### src/rtl/toa_hit_buffer.sv
// Hit capture buffer behind the TOA encoder: BCID time-tagging, a first-word
// fall-through FIFO with a valid/ready readout port, and saturating statistics.
module toa_hit_buffer #(
    parameter int DEPTH  = 8,
    parameter int BCID_W = 6,
    parameter int CNT_W  = 8
) (
    input  logic                       clk,
    input  logic                       rst,
    input  logic                       hit_valid,
    input  logic [2:0]                 coarse_phase,
    input  logic [6:0]                 fine_phase,
    input  logic                       error_flag,
    input  logic                       drop_err,
    input  logic                       bx_strobe,
    input  logic                       bc_rst,
    input  logic                       stat_clr,
    output logic [BCID_W+10:0]         dout,
    output logic                       dout_valid,
    input  logic                       dout_ready,
    output logic [$clog2(DEPTH):0]     fifo_count,
    output logic                       overflow,
    output logic [CNT_W-1:0]           err_count,
    output logic [CNT_W-1:0]           drop_count
);
    localparam int AW = $clog2(DEPTH);
    localparam int DW = BCID_W + 11;
    localparam logic [AW:0] FULL_CNT = DEPTH[AW:0];
    localparam logic [AW:0] ONE_CNT  = 1;

    // Readout handshake: a word transfers on any edge where dout_valid and
    // dout_ready are both high; dout/dout_valid hold while dout_ready is low.

    logic [DW-1:0]     mem [DEPTH];
    logic [AW-1:0]     rdPtr;
    logic [AW-1:0]     wrPtr;
    logic [AW-1:0]     rdPtrNext;
    logic [AW:0]       count;
    logic [BCID_W-1:0] bcid;
    logic [DW-1:0]     hitWord;
    logic              wrReq;
    logic              pop;
    logic              isFull;
    logic              wrAcc;
    logic              wrRej;
    logic              errHit;

    assign hitWord   = {bcid, error_flag, coarse_phase, fine_phase};
    assign errHit    = hit_valid & error_flag;
    assign wrReq     = hit_valid & ~(error_flag & drop_err);
    assign pop       = dout_valid & dout_ready;
    assign isFull    = (count == FULL_CNT);
    assign wrAcc     = wrReq & (~isFull | pop);
    assign wrRej     = wrReq & isFull & ~pop;
    assign rdPtrNext = rdPtr + 1'b1;
    assign fifo_count = count;

    // Storage holds every queued word, including the one mirrored on dout.
    always_ff @(posedge clk) begin
        if (wrAcc) begin
            mem[wrPtr] <= hitWord;
        end
    end

    always_ff @(posedge clk) begin
        if (rst) begin
            bcid       <= '0;
            rdPtr      <= '0;
            wrPtr      <= '0;
            count      <= '0;
            dout       <= '0;
            dout_valid <= 1'b0;
            overflow   <= 1'b0;
            err_count  <= '0;
            drop_count <= '0;
        end else begin
            if (bc_rst) begin
                bcid <= '0;
            end else if (bx_strobe) begin
                bcid <= bcid + 1'b1;
            end

            if (wrAcc) begin
                wrPtr <= wrPtr + 1'b1;
            end
            if (pop) begin
                rdPtr <= rdPtr + 1'b1;
            end

            if (wrAcc && !pop) begin
                count <= count + 1'b1;
            end else if (pop && !wrAcc) begin
                count <= count - 1'b1;
            end

            // Next head: the following stored word, or the incoming hit when
            // the buffer is (about to be) empty.
            if (pop) begin
                if (count != ONE_CNT) begin
                    dout <= mem[rdPtrNext];
                end else if (wrAcc) begin
                    dout <= hitWord;
                end
            end else if (count == '0 && wrAcc) begin
                dout <= hitWord;
            end

            if (wrAcc) begin
                dout_valid <= 1'b1;
            end else if (pop && count == ONE_CNT) begin
                dout_valid <= 1'b0;
            end

            if (stat_clr) begin
                err_count  <= '0;
                drop_count <= '0;
                overflow   <= 1'b0;
            end else begin
                if (errHit && err_count != '1) begin
                    err_count <= err_count + 1'b1;
                end
                if (wrRej) begin
                    overflow <= 1'b1;
                    if (drop_count != '1) begin
                        drop_count <= drop_count + 1'b1;
                    end
                end
            end
        end
    end
endmodule

### config.mk
export PLATFORM = asap7
export DESIGN_NAME = toa_hit_buffer
export DESIGN_NICKNAME = d
export VERILOG_FILES = /design/src/rtl/toa_hit_buffer.sv
export SDC_FILE = /design/constraint.sdc
export NUM_CORES = 1
export LEC_CHECK = 0
export BUFFER_PORTS_ARGS = -buffer_cell BUFx2_ASAP7_75t_R
export CORE_MARGIN = 1
export CORE_UTILIZATION = 40
export CORNER = TC
export DETAILED_ROUTE_END_ITERATION = 12
export GPL_TIMING_DRIVEN = 0
export RECOVER_POWER = 50
export SLEW_MARGIN = 30
export SYNTH_ARGS = -nofsm -noshare
export SYNTH_HDL_FRONTEND = slang
export SYNTH_SLANG_ARGS = --single-unit
### constraint.sdc
# times in ps, capacitances in fF
create_clock -name clk -period 410 [get_ports clk]
set_clock_uncertainty 20 [all_clocks]
set_input_delay 41 -clock clk [delete_from_list [all_inputs] [get_ports clk]]
set_output_delay 41 -clock clk [all_outputs]
set_load 5 [all_outputs]
After elaboration in Yosys (flattened, before gate mapping)
Memory sizes are Yosys's and may differ from the RTL's.
Cells that the tools add are included.
{"block": "word_totals", "reg_bits": 51, "ram_bits": 136, "wordCells": 59, "memories": 1}
{"memory": "mem", "words": 8, "width": 17, "rd": 1, "rd_clocked_by_memory_dff": 0, "write_ports": 1, "line_no": "34", "text": "logic [DW-1:0] mem [DEPTH];"}
{"block": "op_classes", "add_sub_neg": 7, "n_eq_ne": 6, "n_mux": 10, "bitwise": 11, "reduce_logical": 15}
{"operator": "$mux W17", "count": 4}
{"operator": "$add A8 B1 Y8 const B", "count": 2}
{"operator": "$ne A8 B8 Y1 const B", "count": 2}
{"operator": "$mux W4", "count": 2}
{"operator": "$and A1 B1 Y1", "count": 7}
{"operator": "$add A3 B1 Y3 const B", "count": 2}
{"operator": "$add A6 B1 Y6 const B", "count": 1}
{"operator": "$reduce_bool A2 Y1", "count": 3}
{"operator": "$logic_and A1 B1 Y1", "count": 5}
{"operator": "$add A4 B1 Y4 const B", "count": 1}
{"operator": "$eq A4 B1 Y1 const B", "count": 1}
{"operator": "$eq A4 B4 Y1 const B", "count": 1}
{"operator": "$logic_not A4 Y1", "count": 1}
{"operator": "$mux W1", "count": 4}
{"operator": "$ne A4 B1 Y1 const B", "count": 1}
{"operator": "$reduce_and A2 Y1", "count": 2}
{"operator": "$reduce_or A2 Y1", "count": 2}
{"operator": "$sub A4 B1 Y4 const B", "count": 1}
{"operator": "$ne A3 B1 Y1 const B", "count": 1}
{"operator": "$not A1 Y1", "count": 3}
{"operator": "$logic_not A1 Y1", "count": 2}
{"operator": "$or A1 B1 Y1", "count": 1}

Logic depth before layout (Yosys ltp)
Gate-level depths: netlist of run 1.
{"block": "logic_depth", "word_depth": 8, "depth_mapped": 10, "ltp_nobuf": 5}

Worst setup path before layout of run 1
Ideal clock, no wire load.
{"block": "synth_timing", "path_type": "reg2reg", "from": "register count[3], in the netlist fifo_count[3]", "to": "memory mem[4][11] (netlist name)", "arrival_time_ps": 303.2, "path_slack_ps": 67.1, "path_stages_with_launch": 10, "path_buffers": 4, "synth_period_minus_slack_ps": 342.9, "cell_sequence": "DFFHQNx1 -> INVx1 -> OA211x2 -> BUFx6f -> BUFx12f -> OR4x1 -> BUFx6f -> BUFx12f -> NAND2x1 -> OA21x2"}
{"block": "synth_between", "elab_chain_cells": 6}
{"element": "start: declaration", "line_no": "38", "text": "logic [AW:0] count;"}
{"element": "start signal: assignment", "line_no": "91", "text": "count <= count + 1'b1;"}
{"element": "start signal: assignment", "line_no": "93", "text": "count <= count - 1'b1;"}
{"element": "$eq A4 B4 Y1", "line_no": "52", "text": "assign isFull = (count == FULL_CNT);"}
{"element": "$not A1 Y1", "line_no": "53", "text": "assign wrAcc = wrReq & (~isFull | pop);"}
{"element": "$or A1 B1 Y1", "line_no": "53"}
{"element": "$and A1 B1 Y1", "line_no": "53"}
{"element": "$mux W1", "line_no": "60", "text": "if (wrAcc) begin"}
{"element": "$mux W1 (not written as such)", "line_no": "61", "text": "mem[wrPtr] <= hitWord;"}
{"element": "end: declaration", "line_no": "34"}
Every way passes these cells.

Worst setup path in the final report of run 1
{"block": "layout_timing", "from": "register count[1], in the netlist fifo_count[1]", "to": "memory mem[2][14] (netlist name)"}
Same word-level chain as after synthesis.

==> results by group, run 1 <==
Critical path
  • Critical Path RT: between 400 and 500 ps
  • Crit start category: flip-flop
  • Worst-path fanout max: 10
  • Critical path class: flip-flop to flip-flop
  • Crit path DAT: between 400 and 500 ps
  • Worst r2r src: fifo_count[1]$_SDFFE_PP0P_
  • Setup slack, reg-to-reg: between 30 and 40 ps
  • Critical R2R Capture: mem[2][14]$_DFFE_PP_
  • Crit path capture type: flip-flop
  • Reg2Reg Depth: 9

Routing
  • Avg WL per Cell: 2.493 um
  • Drt pass-1 iters: 4
  • DR iter-0 viols: 194
  • Routed WL: between 2000 and 3000 um
  • Length of routed M4 wiring: approximately 210 um
  • Via Count: about 8.6k
  • WL M2: approximately 1300 um
  • Final antenna-violating net count: 0
  • Vias per inst: between 7 and 8
  • Routed wl M3: approximately 1300 um
  • Drt drc: 0

Status
  • Status: completed

Synth
  • Combinational family with the most area after synthesis: compound AO/OA/AOI/OAI gates
  • Xor/xnor share of the synthesized area: 0.02033
  • Syn Nets: between 900 and 1k
  • Post-synthesis cell count: 902
  • Area fraction in and, or, nand and nor cells after synthesis: 0.1960
  • Synthesis warning total: 1
  • Yosys cell types: 35
  • Adder-cell share of the synthesized area: 0
  • Sequential cell area fraction in the yosys report: 0.4320
  • Top post-synthesis cells by area: DFFHQNx1, OA21x2, NAND2x1, OA22x2, AOI221x1
  • Share of the synthesized area in the top cell type: 0.4320
  • Top cells by count, synth: DFFHQNx1, OA21x2, NAND2x1
  • Compound-Gate Fraction of Synth Area: 0.2723
  • Dominant cell type by area after synthesis: DFFHQNx1
  • Post-synth ARST share: 0
  • #FFs+latches synth: 187
  • Syn Std Cell Area: about 130 um^2
  • Top FF cell, synth: DFFHQNx1
  • Avg Inst Size Synth: approximately 0.14 um^2
  • Top-count cell post-synth: DFFHQNx1

Global routing
  • Total grt overflow: 0
  • First-pass GRT wire length: between 4000 and 5000 um
  • Total track usage: 0.09024
  • Largest net degree at the start of global routing: 20
  • Number of global-route vias before repair: 7641

Clock network
  • Clk Latency, worst-skew pair: ~88 ps
  • Clk pin slew, worst setup/hold paths: between 20 and 25 ps
  • Clock root buffer: BUFx4
  • Post-CTS sizing: 0
  • Post-CTS Hold Buffers: 40
  • H-tree depth reported by CTS: 4
  • Post-CTS Setup Bufs: 0
  • Number of buffers created by CTS: 17
  • CTS max path bufs: 2
  • TritonCTS sink count: roughly 190
  • CTS tree: built

Finish
  • Final instance area: roughly 140 um^2
  • Antenna fix cells: 0
  • Area grow syn2layout: 13.05%
  • Layout cell share with drive strength beyond 1: 0.4545
  • Final #Nets: just over 1k
  • Fillers: 1549
  • Non-Filler Instances: roughly 1.2k

Die
  • # IOs: between 50 and 60
  • Die height: 19.76 um
  • Core Footprint: between 300 and 400 um^2
  • Initial Util: 0.4061
  • Die ar.: 390.6 um^2
  • # rows: 65
  • Die W: around 20 um

Place
  • Number of cells in the design after placement: 1079
  • Post-Place Cell Area: roughly 130 um^2
  • Final HPWL DP: 2066 um
  • Routability cong.: 0.5834
  • # port buffers: 47
  • Pre-CTS WS: about 63 ps

Timing
  • Rel. slew slack: 0.6345
  • Fin crit share: 0.9082
  • Final setup violation count: 0
  • Worst setup margin: around 38 ps
  • Crit path time final: ~370 ps
  • Final Hold Viols: 0
  • Slew Limit Fails: 0
  • RSZ-0062 raised after global routing: false
  • Peak Freq: 2.686 GHz
  • Setup_tns: 0 ps
  • Worst Max-Slew Pin Slew: about 120 ps

Min path
  • Worst Hold Path EP: mem[5][4]$_DFFE_PP_
  • Min-delay src: fine_phase[4]
  • Worst Hold Class: primary input to flip-flop
  • Hold path cells: 4

Pwr
  • PwrDens: 11310 nW/um^2
  • VDD IR max: about 3.5 mV
  • P_leak: between 100 and 150 nW

Run
  • Maxcap violations: 0
power by group:
group          switching, mW  internal (mW)  total (mW)
logic                  0.146          0.208       0.354
clock network          0.242          0.244       0.486
registers             0.0701          0.704       0.774
total                  0.457           1.16        1.61
state kept, by name, summed over array words and instances, names as in the netlist:
register,cells
dout_valid,1
bcid,6
wrPtr,3
mem,136
err_count,8
dout,17
drop_count,8
fifo_count,4
overflow,1
rdPtr,3
cells in the final DEF (no fill, tap or decap), types with 2 or more instances in the layout:
cell type / synthesis / layout
BUFx10: 0 / 16
AO21x1: 33 / 33
OR3x1: 26 / 26
BUFx3: 18 / 11
NAND2x1: 148 / 148
INVx1: 57 / 58
AND3x1: 15 / 15
AOI221x1: 16 / 16
OR2x2: 6 / 6
XNOR2x2: 16 / 16
AO221x1: 11 / 11
OAI21x1: 5 / 5
BUFx12f: 3 / 3
CKINVDCx6p67: 0 / 3
AOI211x1: 3 / 3
BUFx6f: 11 / 8
OA211x2: 10 / 10
BUFx2: 40 / 142
INVx8: 0 / 3
OA222x2: 15 / 15
NOR3x1: 3 / 3
BUFx24: 0 / 2
NAND3x1: 3 / 3
NOR2x1: 12 / 12
OA22x2: 27 / 27
OR4x1: 4 / 4
AOI21x1: 10 / 10
INVx6: 0 / 3
AND2x2: 34 / 34
OR5x1: 9 / 9
DFFHQNx1: 187 / 187
OA21x2: 159 / 159
AND4x1: 10 / 10
logic make-up (layout without fill, tap and decap cells):
kind of cell / count (synthesis) / after routing
AOI/OAI and AO/OA: 292 / 292
xor gates and xnor gates: 16 / 16
buffers and inverters: 135 / 254
DFF: 187 / 187
and+or+nand+nor: 272 / 272
area by class of cell:
cell class	count	area [um^2]	share of cell area
buffer	77	6.926	0.04853
clock buffer	19	4.243	0.02973
clock inverter	13	2.654	0.01859
inverter	58	2.537	0.01778
multi-input combinational	580	61.69	0.4323
sequential	187	54.53	0.3821
tap	130	3.791	0.02656
timing repair buffer	87	6.342	0.04444
worst max path at each step:
stage / start / endpoint / slack, ps / cells past startpoint
floorplan: fifo_count[3]$_SDFFE_PP0P_ / mem[4][11]$_DFFE_PP_ / 67 / 9
global placement: fifo_count[1]$_SDFFE_PP0P_ / dout[4]$_SDFFE_PP0P_ / 63 / 8
detailed placement: fifo_count[1]$_SDFFE_PP0P_ / dout[4]$_SDFFE_PP0P_ / 63 / 8
CTS: fifo_count[1]$_SDFFE_PP0P_ / dout[8]$_SDFFE_PP0P_ / 57 / 8
global route: fifo_count[1]$_SDFFE_PP0P_ / mem[2][14]$_DFFE_PP_ / 24 / 9
finish: fifo_count[1]$_SDFFE_PP0P_ / mem[2][14]$_DFFE_PP_ / 38 / 9
metal layers:
metal | GRT usage | part of all wire | up-vias
M1 | - | - | 3335
M2 | 0.2310 | 0.45 | 4784
M3 | 0.1734 | 0.46 | 399
M4 | 0.02069 | 0.074 | 45
M5 | 0.01427 | 0.012 | 0
M6 | 0 | 0 | 0
M7 | 0 | 0 | -
per-stage QoR:
stage	hold slack, ps	utilization	total power [mW]
after floorplan	17.47	-	1.096
after global placement	38.67	0.4293	1.143
after detailed placement	37.64	0.4293	1.144
after CTS	3.128	0.4609	1.622
after global routing	1.525	0.4591	1.654
final	3.330	0.4591	1.614
critical path: stages, from the launching register on:
cell and delay [ps]:
DFFHQNx1 49, BUFx2 32, AND3x2 25, OA211x2 35
BUFx2 30, OR5x1 49, BUFx2 33, BUFx2 40
NAND2x1 17, OA21x2 23
Note: power is estimated with default switching activity, not from simulation.
==> run 2, diff against run 1 <==
--- a/config.mk
+++ b/config.mk
@@ -9,6 +9,7 @@
 export CORE_MARGIN = 1
 export CORE_UTILIZATION = 40
 export CORNER = TC
+export CTS_BUF_LIST = BUFx4_ASAP7_75t_R BUFx8_ASAP7_75t_R
 export DETAILED_ROUTE_END_ITERATION = 12
 export GPL_TIMING_DRIVEN = 0
 export RECOVER_POWER = 50
==> run 2 against run 1 <==
  * Critical path depth unchanged
  * Register-to-register slack about the same
  * Total power decreased by 5.6%
  * Combinational power about the same
  * Hold slack got worse by 0.56 ps
  * Final cell count decreased by 0.26%
  * Routed wire length increased by 0.56%
  * Non-clock buffer count decreased by 3
  * First-iteration DRC count increased by 2.1%
  * Critical endpoint is now mem[3][15]$_DFFE_PP_
  * Largest power group unchanged
  * Maximum frequency increased by 0.38%
  * Sequential power about the same
  * Cell area decreased by 0.96%
==> results by group, run 2 (same netlist as run 1, synthesis figures left out) <==
Status
  • Status: completed

Place
  • Routability cong.: 0.5834
  • Final HPWL DP: about 2100 um
  • Number of cells in the design after placement: 1079
  • Pre-CTS WS: 63.04 ps
  • # port buffers: 47

Finish
  • Fillers: around 1.6k
  • Core Util, Final: 0.4547
  • Most frequent cells in the layout: DFFHQNx1, OA21x2, NAND2x1
  • Largest regs: mem: 136 flops, dout: 17 flops
  • Most flops, register: mem
  • Max FFs per register: about 140
  • Antenna fix cells: 0
  • Non-Filler Instances: about 1.1k
  • Layout cell share with drive strength beyond 1: 0.4528
  • Commonest non-fill, non-tap cell in the layout: DFFHQNx1
  • Area grow syn2layout: 11.97%
  • Final #Nets: 1024

Clock network
  • Clock root buffer: BUFx4
  • TritonCTS sink count: roughly 190
  • H-tree depth reported by CTS: 4
  • Post-CTS Setup Bufs: 0
  • Number of buffers created by CTS: 17
  • Clk pin slew, worst setup/hold paths: between 20 and 25 ps
  • CTS max path bufs: 2
  • CTS tree: built
  • Clk Latency, worst-skew pair: between 80 and 90 ps

Global routing
  • Total grt overflow: 0
  • Largest net degree at the start of global routing: 20
  • Number of global-route vias before repair: 7628
  • First-pass GRT wire length: around 4400 um
  • Total track usage: 0.09068

Die
  • Core Footprint: 310.8 um^2
  • # IOs: 58
  • Die ar.: between 300 and 400 um^2
  • Die height: about 20 um
  • Initial Util: 0.4061
  • # rows: 65
  • Die W: a little under 20 um

Timing
  • RSZ-0062 raised after global routing: false
  • Final setup violation count: 0
  • Setup_tns: 0 ps
  • Crit path time final: 371.0 ps
  • Peak Freq: roughly 2.7 GHz
  • Slew Limit Fails: 0
  • Rel. slew slack: 0.6399
  • Final Hold Viols: 0
  • Worst setup margin: just under 40 ps
  • Fin crit share: 0.9048
  • Worst Max-Slew Pin Slew: roughly 120 ps

Run
  • Maxcap violations: 0

Critical path
  • Critical path class: flip-flop to flip-flop
  • Crit path DAT: between 400 and 500 ps
  • Setup slack, reg-to-reg: ~39 ps
  • Crit start category: flip-flop
  • Worst-path fanout max: 10
  • Critical Path RT: 459 ps
  • Crit path capture type: flip-flop

Min path
  • Worst Hold Class: primary input to flip-flop

Routing
  • Final antenna-violating net count: 0
  • DR iter-0 viols: about 200
  • Via Count: about 8.6k
  • Avg WL per Cell: between 2 and 3 um
  • Vias per inst: 7.460
  • Drt pass-1 iters: 4
  • Routed WL: 2886 um
  • Drt drc: 0

Pwr
  • P_leak: between 100 and 150 nW
  • PwrDens: roughly 11000 nW/um^2
  • VDD IR max: approximately 3.2 mV
==> run 2: layout make-up <==
type | count | area (um^2) | share of cell area
clock buffers | 17 | 2.901 | 0.02053
multi-input cells | 580 | 61.69 | 0.4365
inverters | 58 | 2.537 | 0.01795
well taps | 130 | 3.791 | 0.02682
clock inverters | 15 | 2.829 | 0.02001
repair buffers | 84 | 6.124 | 0.04333
plain buffers | 77 | 6.940 | 0.04910
flip-flops and latches | 187 | 54.53 | 0.3858
==> run 2: where the power goes <==
group,switching (mW),leakage (nW),total (mW),internal (mW)
registers,0.0700,42.0,0.773,0.703
logic,0.146,79.4,0.354,0.208
clock network,0.234,6.30,0.397,0.163
total,0.450,128,1.52,1.07
==> run 2: path summary, 6_finish.rpt <==
kind,depth (start not counted),startpoint,endpoint
worst max-delay path,9,fifo_count[1]$_SDFFE_PP0P_,mem[3][15]$_DFFE_PP_
worst min-delay path,3,error_flag,mem[1][10]$_DFFE_PP_
worst min register to register,1,dout[11]$_SDFFE_PP0P_,dout[11]$_SDFFE_PP0P_
worst max register to register,9,fifo_count[1]$_SDFFE_PP0P_,mem[3][15]$_DFFE_PP_
==> run 2: per-stage QoR <==
step           instance area (um^2)  power, mW  hold WS [ps]
3_3_place_gp                  133.5      1.143         38.67
3_5_place_dp                  133.5      1.144         37.64
6_report                      141.3      1.524         2.769
2_1_floorplan                 126.2      1.096         17.47
4_1_cts                       141.9      1.532        0.1832
5_1_grt                       141.3      1.565        0.1359
==> run 2: worst max-delay path, stage by stage, from the launching register on <==
cell      delay (ps)
DFFHQNx1          50
BUFx2             32
AND3x2            25
OA211x2           35
BUFx2             30
OR5x1             49
BUFx2             32
BUFx2             40
NAND2x1           18
OA21x2            23
==> run 2: timing repair <==
action,in CTS,in global routing
setup endpoints to repair,0,0
endpoints found under the hold margin,111,0
hold buffers,37,0
resized for setup,0,0
==> run 2: layer usage <==
layer / global-route usage / vias to the layer above / routed length (um) / part of all wire
M7: 0 / - / 0 / 0
M1: - / 3329 / - / -
M6: 0 / 0 / 0 / 0
M4: 0.02049 / 43 / 205 / 0.071
M3: 0.1723 / 386 / 1330 / 0.46
M5: 0.01458 / 0 / 34 / 0.012
M2: 0.2345 / 4806 / 1315 / 0.46
